[src/rtl/bits_to_bytes_stream.sv]
// Packs a little-endian bit stream of IN_W-bit beats into OUT_BYTES-byte words.
// Optional BTB_PAD_ERR_EN adds a pad_err pulse when a message ends mid-byte.
module bits_to_bytes_stream #(
  parameter int IN_W      = 1,
  parameter int OUT_BYTES = 1
) (
  input  logic                               clk,
  input  logic                               rst,
  input  logic                               in_valid,
  output logic                               in_ready,
  input  logic [IN_W-1:0]                    in_bits,
  input  logic                               in_last,
  output logic                               out_valid,
  input  logic                               out_ready,
  output logic [8*OUT_BYTES-1:0]             out_data,
  output logic                               out_last,
  output logic [$clog2(OUT_BYTES+1)-1:0]     out_nbytes
`ifdef BTB_PAD_ERR_EN
  ,
  output logic                               pad_err
`endif
);

  localparam int W     = 8 * OUT_BYTES;
  localparam int CNT_W = $clog2(W + 1);
  localparam int NB_W  = $clog2(OUT_BYTES + 1);
  localparam logic [CNT_W:0] ROUND_UP = 7;

  logic [W-1:0]     acc_p0;
  logic [CNT_W-1:0] cnt_p0;
  logic [CNT_W-1:0] fill;
  logic [W-1:0]     merged;
  logic             accept;
  logic             complete;

  // Bytes touched by nbits stream bits, i.e. ceil(nbits/8).
  function automatic logic [NB_W-1:0] bytes_used(input logic [CNT_W-1:0] nbits);
    logic [CNT_W:0] rounded;
    rounded = {1'b0, nbits} + ROUND_UP;
    return NB_W'(rounded >> 3);
  endfunction

  assign in_ready = !out_valid || out_ready;
  assign accept   = in_valid && in_ready;
  assign fill     = cnt_p0 + CNT_W'(IN_W);
  assign merged   = acc_p0 | (W'(in_bits) << cnt_p0);
  assign complete = accept && (in_last || fill == CNT_W'(W));

  // Stage p0: accumulator; cleared on completion so padding reads as zero
  always_ff @(posedge clk or posedge rst) begin
    if (rst) begin
      acc_p0 <= '0;
      cnt_p0 <= '0;
    end else if (accept) begin
      if (complete) begin
        acc_p0 <= '0;
        cnt_p0 <= '0;
      end else begin
        acc_p0 <= merged;
        cnt_p0 <= fill;
      end
    end
  end

  // Stage p1: output holding register, reloads back-to-back when drained
  always_ff @(posedge clk or posedge rst) begin
    if (rst) begin
      out_valid  <= 1'b0;
      out_data   <= '0;
      out_last   <= 1'b0;
      out_nbytes <= '0;
    end else if (complete) begin
      out_valid  <= 1'b1;
      out_data   <= merged;
      out_last   <= in_last;
      out_nbytes <= bytes_used(fill);
    end else if (out_valid && out_ready) begin
      out_valid  <= 1'b0;
    end
  end

`ifdef BTB_PAD_ERR_EN
  always_ff @(posedge clk or posedge rst) begin
    if (rst) begin
      pad_err <= 1'b0;
    end else begin
      pad_err <= accept && in_last && (fill[2:0] != 3'd0);
    end
  end
`endif

endmodule

[config.mk]
export PLATFORM = asap7
export DESIGN_NAME = bits_to_bytes_stream
export DESIGN_NICKNAME = d
export VERILOG_FILES = /design/src/rtl/bits_to_bytes_stream.sv
export SDC_FILE = /design/constraint.sdc
export NUM_CORES = 1
export LEC_CHECK = 0
export BUFFER_PORTS_ARGS = -buffer_cell BUFx2_ASAP7_75t_R
export CORE_UTILIZATION = 50
export CORNER = TC
export DETAILED_ROUTE_END_ITERATION = 8
export PLACE_DENSITY = 0.72
export SLEW_MARGIN = 15
export SYNTH_ARGS = -nofsm -noshare
export SYNTH_HDL_FRONTEND = slang
export SYNTH_SLANG_ARGS = --single-unit
[constraint.sdc]
# times in ps, capacitances in fF
create_clock -name clk -period 590 [get_ports clk]
set_input_delay 59 -clock clk [delete_from_list [all_inputs] [get_ports clk]]
set_output_delay 59 -clock clk [all_outputs]
set_load 2 [all_outputs]
# Word-level counts from Yosys, hierarchy flattened
# Cells that the tools add are included.
[totals] register_bits=23 latch_bits=0 ram_bits=0 romBits=0 in_bits=6 output_inout_bits=12 word_cells=22 memories=0
[op_classes] n_addsub=2 multipliers=0 n_div=0 magnitude_cmp=0 eq_ne=1 n_shift=1 mux=4 n_bitwise=1 reduce_logical=7
[ops] cell="$mux W8" count=1
[ops] cell="$or A8 B8 Y8" count=1
[ops] cell="$shl A1 B4 Y8" count=1
[ops] cell="$add A4 B1 Y4 const B" count=1
[ops] cell="$add A4 B3 Y4 const B" count=1
[ops] cell="$eq A4 B4 Y1 const B" count=1
[ops] cell="$mux W4" count=1
[ops] cell="$logic_and A1 B1 Y1" count=3
[ops] cell="$logic_or A1 B1 Y1" count=2
[ops] cell="$mux W1" count=2
[ops] cell="$reduce_bool A2 Y1" count=1
[ops] cell="$logic_not A1 Y1" count=1

# Logic depth before layout (Yosys ltp)
# Gate-level depths: netlist (run 1).
[depth] ltp_word=5 mapped_depth=6 ltp_nobuf=4

# Least setup slack after synthesis (run 1)
# No wires, ideal clock.
[synth_path] path_kind="register -> register" start="register cnt_p0[0]" end="register out_nbytes" setup_ps=19.0 arrival_time_ps=192.6 required_time_ps=571.0 setup_slack_ps=378.5 path_stages_with_launch=6 n_path_buf=1 synth_period_minus_slack_ps=211.5 cell_sequence="DFFASRHQNx1 > INVx2 > AO31x2 > BUFx4f > AO21x1 > OA21x2"
[synth_via] elab_chain_len=4 elab_cells_between_ends=5 classes_between="add/sub: 2; eq/ne: 1; reduce/logical: 2"
[synth_lines] element="from (decl)" line="30" text="logic [CNT_W-1:0] cnt_p0;"
[synth_lines] element="from (signal assigned)" line="60" text="cnt_p0 <= fill;"
[synth_lines] element="$add A4 B1 Y4 (*)" line="45" text="assign fill = cnt_p0 + CNT_W'(IN_W);"
[synth_lines] element="branches (longest 3 deep; another with $add A4 B3 Y4)"
[synth_lines] element="to (signal assigned)" line="76" text="out_nbytes <= bytes_used(fill);"
[synth_lines] element="to (decl)" line="17" text="output logic [$clog2(OUT_BYTES+1)-1:0] out_nbytes"
# Every way passes the cells marked *.
# A chain may end at the register's enable or synchronous reset.

# Worst setup path in the final report (run 1)
[layout_path] start="register cnt_p0[1]" end="register out_last"
[layout_via] elab_chain_len=4
[layout_lines] element="$add A4 B1 Y4" line="45"
[layout_lines] element="$eq A4 B4 Y1" line="47" text="assign complete = accept && (in_last || fill == CNT_W'(W));"
[layout_lines] element="$logic_or A1 B1 Y1" line="47"
[layout_lines] element="$logic_and A1 B1 Y1" line="47"
[layout_lines] element="to (signal assigned)" line="75" text="out_last <= in_last;"
[layout_lines] element="to (decl)" line="16" text="output logic out_last,"
# No other way between the ends.

==> out/results.tsv, run 1 <==
metric	value	unit
outcome	completed	
max-cap viol count	0	
Initial DRC Count	16	
WL M2	108	µm
Distinct cells, synth	25	
clock skew	4.90	ps
site row count	21	
Pleak	13.1	nW
Syn. warnings	1	
final wirelength	276	µm
routed wl M3	129	µm
hold path depth	2	
commonest cells after routing, fill and taps aside	INVx1 (23), DFFASRHQNx1 (23), TIEHIx1 (23)	
clock buffer depth	2	
synthesized flop and latch total	23	
Hold/Removal Path Class	in -> reg	
final non-filler cell total	200	
WHS	34.2	ps
Slew headroom	42.2	%
post-DP HPWL	219	µm
final slew viol count	0	
GRT Total Usage	5.93	%
RSZ-0062 raised after global routing	false	
Hold-fix buffers, CTS	0	
Routed Antenna Nets	0	
Worst VDD drop	3.36	mV
Setup Fix Bufs, Post-CTS	0	
CTS tree	done	
vias in the first global route	1072	
Worst Reg-to-Reg Cells	4	
Mapped Area	17.4	µm²
largest driver fanout on the critical path	13	
area delta synth->final	17.5	%
core region area	33.1	µm²
largest net degree at the start of global routing	24	
Die H	7.89	µm
latest clock arrival within the worst-skew pair	48	ps
Routed WL per cell	1.38	µm
CP Cell Sequence	NOR2x1 > AO31x2 > NAND2x2 > AO32x1	
Util after Layout	61.7	%
final setup fails	0	
FF+latch area	8.72	µm²
M4 routed WL	26	µm
fin nets	165	
CP startpoint kind	flip-flop	
post-CTS sizing	0	
antenna fix cells	0	
CP Data Required Time	625	ps
Clock Tree Root	BUFx2	
CP peak stage delay	83	ps
Seq/Total Area, Yosys	50.2	%
endpoints failing hold	0	
Vias per Instance	5.76	
Post-Syn Instances	119	
# DRC	0	
critical setup path kind	reg -> reg	
crit share post-route	41.4	%
critical path's top delay family	flip-flops	
Initial Util	52.5	%
Post-Place Cells	196	
PnR worst setup slack	346	ps
clock sinks	23	
total grt overflow	0	
TritonCTS Buffers	3	
share of cells above drive strength 1	34.8	%
CP endpoint kind	flip-flop	
launching point of the worst reg2reg path	cnt_p0[1]	
CTS clk-pin slew, worst paths	38	ps
pre-CTS WS	349	ps
Multi-input gate area	6.87	µm²
Syn Area/Cell	0.146	µm²
IO Pins	18	
critical path arrival	280	ps
first-pass GRT wire length	459	µm
sink of the worst hold path	out_last	
R2R Setup Slk	346	ps
Tmin final	244	ps
FMAX	4.09	GHz
Hold Crit Start	in_last	
drt first pass iters	2	
worst-margin pin slew	185	ps
Port Buf Inserts	17	
GPL Wtd Cong	0.482	
die span in x	7.89	µm
R2R Path End	out_last	
power per cell area	5440	nW/µm²
Fin Setup TNS	0	ps
Critical-path top delay cell	DFFASRHQNx1	
die area	62.3	µm²
Worst Path Buf+Inv	0	
via total after detailed routing	1152	
fillers	192	
CTS H-tree lvls	1	
## layer usage
layer / up-vias / global-route usage, %
M4: 14 / 1.81
M2: 613 / 13.3
M3: 82 / 11.7
M7: - / 0
M6: 0 / 0
M1: 441 / -
M5: 2 / 2.38
## layout make-up
| cell class | count | share of cell area (%) |
|---|---|---|
| Timing Repair Buffer | 17 | 6.07 |
| Tie cell | 23 | 4.93 |
| Clock buffer | 4 | 1.43 |
| Inverter | 24 | 5.21 |
| Multi-Input combinational cell | 67 | 33.6 |
| Tap cell | 42 | 6.00 |
| Sequential cell | 23 | 42.7 |
## worst max path at each step
stage,start,to,depth (start not counted)
after floorplan,cnt_p0[0],out_nbytes,5
final,cnt_p0[1],out_last,4
after global routing,cnt_p0[1],out_last,4
after CTS,cnt_p0[1],out_last,4
after detailed placement,cnt_p0[1],out_last,4
after global placement,cnt_p0[1],out_last,4
## registers in the layout (all words and copies together), names as in the netlist
register and flops:
cnt_p0 4, out_data 8, out_last 1, out_nbytes 1, out_valid 1, acc_p0 8
## logic make-up (layout without fill, tap and decap cells)
| kind of cell | after synthesis | in the layout | synth area share, % |
|---|---|---|---|
| buffers and inverters | 28 | 45 | 9.99 |
| and+or+nand+nor | 29 | 29 | 17.2 |
| DFF | 23 | 23 | 50.2 |
| other | 1 | 23 | 0.252 |
| AOI/OAI and AO/OA | 38 | 38 | 22.3 |
## report_power, final
group	internal, mW	switching, mW	total (mW)
Combinational	0.0193	0.0222	0.0415
Sequential	0.0440	0.00539	0.0494
Clock	0.00694	0.0132	0.0201
## metrics by stage
stage | area [µm²] | total power [mW]
finish | 20.4 | 0.111
global route | 20.4 | 0.115
CTS | 20.4 | 0.111
detailed placement | 20.1 | 0.0921
global placement | 20.1 | 0.0913
floorplan | 18.3 | 0.0842
## synth_stat cells
master        n  share of area, %
INVx2         1              0.34
AND4x2        2               1.3
AND4x1        1              0.59
DFFASRHQNx1  23                50
NOR2x1        1              0.50
OR2x2         1              0.50
NAND2x2       2               1.7
AOI21x1       3               2.0
AND3x1        4               2.0
OA21x2       14               8.2
AO31x2        1               1.3
NOR2x2        1              0.84
BUFx4f        1              0.67
AND2x2       10               5.0
BUFx12f       1               1.5
AND2x4        1              0.84
OR5x1         2               1.3
NAND2x1       3               1.5
INVx1        23               5.8
OAI21x1       2               1.3
TIEHIx1       1              0.25
BUFx6f        2               1.7
OR2x6         1               1.0
AO32x1        2               1.3
AO21x1       16               8.1
Note: power is estimated with default switching activity, not from simulation.
==> run 2, diff against run 1 <==
Settings changed: PLACE_DENSITY 0.72 to 0.75.
Clock period 590 ps to 220 ps, I/O delays scaled along.
==> out/results.tsv, run 2 (synthesis results as in run 1) <==
metric	value	unit	change
commonest cells after routing, fill and taps aside	BUFx2 (25), INVx1 (23), DFFASRHQNx1 (23), TIEHIx1 (23), AO21x1 (16)		was INVx1 (23), DFFASRHQNx1 (23), TIEHIx1 (23)
max-cap viol count	0		unchanged
Die H	7.89	µm	unchanged
FMAX	4.63	GHz	was 4.09 GHz
Initial Util	52.5	%	unchanged
power per cell area	14500	nW/µm²	was 5440 nW/µm²
fin nets	180		was 165
latest clock arrival within the worst-skew pair	48	ps	about the same
fillers	176		was 192
clock sinks	23		unchanged
first-pass GRT wire length	499	µm	was 459 µm
drt first pass iters	2		unchanged
Vias per Instance	5.79		was 5.76
Clock Tree Root	BUFx2		unchanged
Fin Setup TNS	0	ps	unchanged
CTS H-tree lvls	1		unchanged
core region area	33.1	µm²	unchanged
worst-margin pin slew	105	ps	was 185 ps
share of cells above drive strength 1	40.5	%	was 34.8%
final non-filler cell total	215		was 200
via total after detailed routing	1245		was 1152
Routed WL per cell	1.42	µm	was 1.38 µm
critical setup path kind	reg -> reg		unchanged
GRT Total Usage	6.42	%	was 5.93%
GPL Wtd Cong	0.485		was 0.482
launching point of the worst reg2reg path	cnt_p0[3]		was cnt_p0[1]
CP startpoint kind	flip-flop		unchanged
Hold/Removal Path Class	in -> async		was in -> reg
Worst Reg-to-Reg Cells	4		unchanged
die span in x	7.89	µm	unchanged
CP endpoint kind	flip-flop		unchanged
Util after Layout	66.0	%	was 61.7%
Slew headroom	67.2	%	was 42.2%
die area	62.3	µm²	unchanged
commonest non-fill, non-tap cell in the layout	BUFx2		
vias in the first global route	1107		was 1072
endpoints failing hold	0		unchanged
Tot Pwr	0.316	mW	was 0.111 mW
Tmin final	216	ps	was 244 ps
final slew viol count	0		unchanged
Worst VDD drop	10.0	mV	was 3.36 mV
total grt overflow	0		unchanged
final wirelength	305	µm	was 276 µm
Routed Antenna Nets	0		unchanged
Largest regs	acc_p0 (8), out_data (8), cnt_p0 (4)		unchanged
# DRC	0		unchanged
CTS clk-pin slew, worst paths	37	ps	was 38 ps
TritonCTS Buffers	3		unchanged
Pleak	15.2	nW	was 13.1 nW
critical path arrival	248	ps	was 280 ps
Port Buf Inserts	17		unchanged
outcome	completed		unchanged
clock skew	4.72	ps	was 4.90 ps
site row count	21		unchanged
post-DP HPWL	238	µm	was 219 µm
Post-Place Cells	202		was 196
R2R Setup Slk	4	ps	was 346 ps
crit share post-route	98.2	%	was 41.4%
area delta synth->final	25.8	%	was 17.5%
R2R Path End	acc_p0[4]		was out_last
clock buffer depth	2		unchanged
largest driver fanout on the critical path	6		was 13
largest net degree at the start of global routing	14		was 24
final setup fails	0		unchanged
CTS tree	done		unchanged
CP Data Required Time	252	ps	was 625 ps
IO Pins	18		unchanged
Initial DRC Count	62		was 16
antenna fix cells	0		unchanged
run 2: changes by cell type in the layout (fill, tap and decap cells not counted), sizes merged:
cell  before  now
BUF       21   36
run 2: how the worst max path moves through the flow:
stage	slack, ps	endpoint	startpoint	depth (start not counted)
after global routing	-0.1	out_data[7]	cnt_p0[0]	4
final	4	acc_p0[4]	cnt_p0[3]	4
after floorplan	8	out_nbytes	cnt_p0[0]	5
after CTS	2	out_data[4]	cnt_p0[0]	5
after global placement	9	out_data[7]	cnt_p0[3]	4
after detailed placement	7	out_last	out_valid	4
run 2: area by class of cell:
cell class                 instances  area [µm²]  share of cell area (%)
tap                               42        1.22                    5.61
tie                               23        1.01                    4.61
multi-input combinational         67        6.87                    31.4
timing repair buffer              32        2.67                    12.2
clock buffer                       4       0.292                    1.34
inverter                          24        1.06                    4.87
sequential                        23        8.72                    39.9
run 2: critical path, stage by stage (launching register included):
cell and delay, ps:
DFFASRHQNx1 86, AND3x1 44, AND3x1 28, OR2x2 21, OA21x2 21
run 2: what timing repair did:
item | CTS | global route
gates resized for setup | 0 | 2
hold buffers | 4 | 0
setup endpoints to repair | 0 | 11
hold endpoints to repair | 14 | 0
setup buffers | 0 | 5
run 2: where the power goes:
group | leakage [nW] | total, mW | switching [mW] | internal [mW]
sequential | 3.75 | 0.129 | 0.0112 | 0.118
combinational | 11.2 | 0.134 | 0.0675 | 0.0661
clock | 0.273 | 0.0538 | 0.0351 | 0.0186
run 2: through the flow:
stage / setup slack, ps / hold WS [ps] / instance area (µm²)
after floorplan: 8.45 / 32.1 / 18.3
after global placement: 9.33 / 47.7 / 20.7
after detailed placement: 6.86 / 48.5 / 20.7
after CTS: 2.03 / 6.60 / 21.3
after global routing: -0.118 / 6.79 / 21.8
final: 3.86 / 7.85 / 21.8
run 2: metal layers:
| layer | global-route usage, % | wire (µm) | vias to the layer above | part of all wire (%) |
|---|---|---|---|---|
| M7 | 0 | 0 | - | 0 |
| M6 | 0 | 0 | 0 | 0 |
| M4 | 2.01 | 30 | 15 | 9.8 |
| M1 | - | - | 471 | - |
| M2 | 13.3 | 104 | 670 | 34 |
| M3 | 14.1 | 160 | 89 | 52 |
| M5 | 1.80 | 10 | 0 | 3.3 |
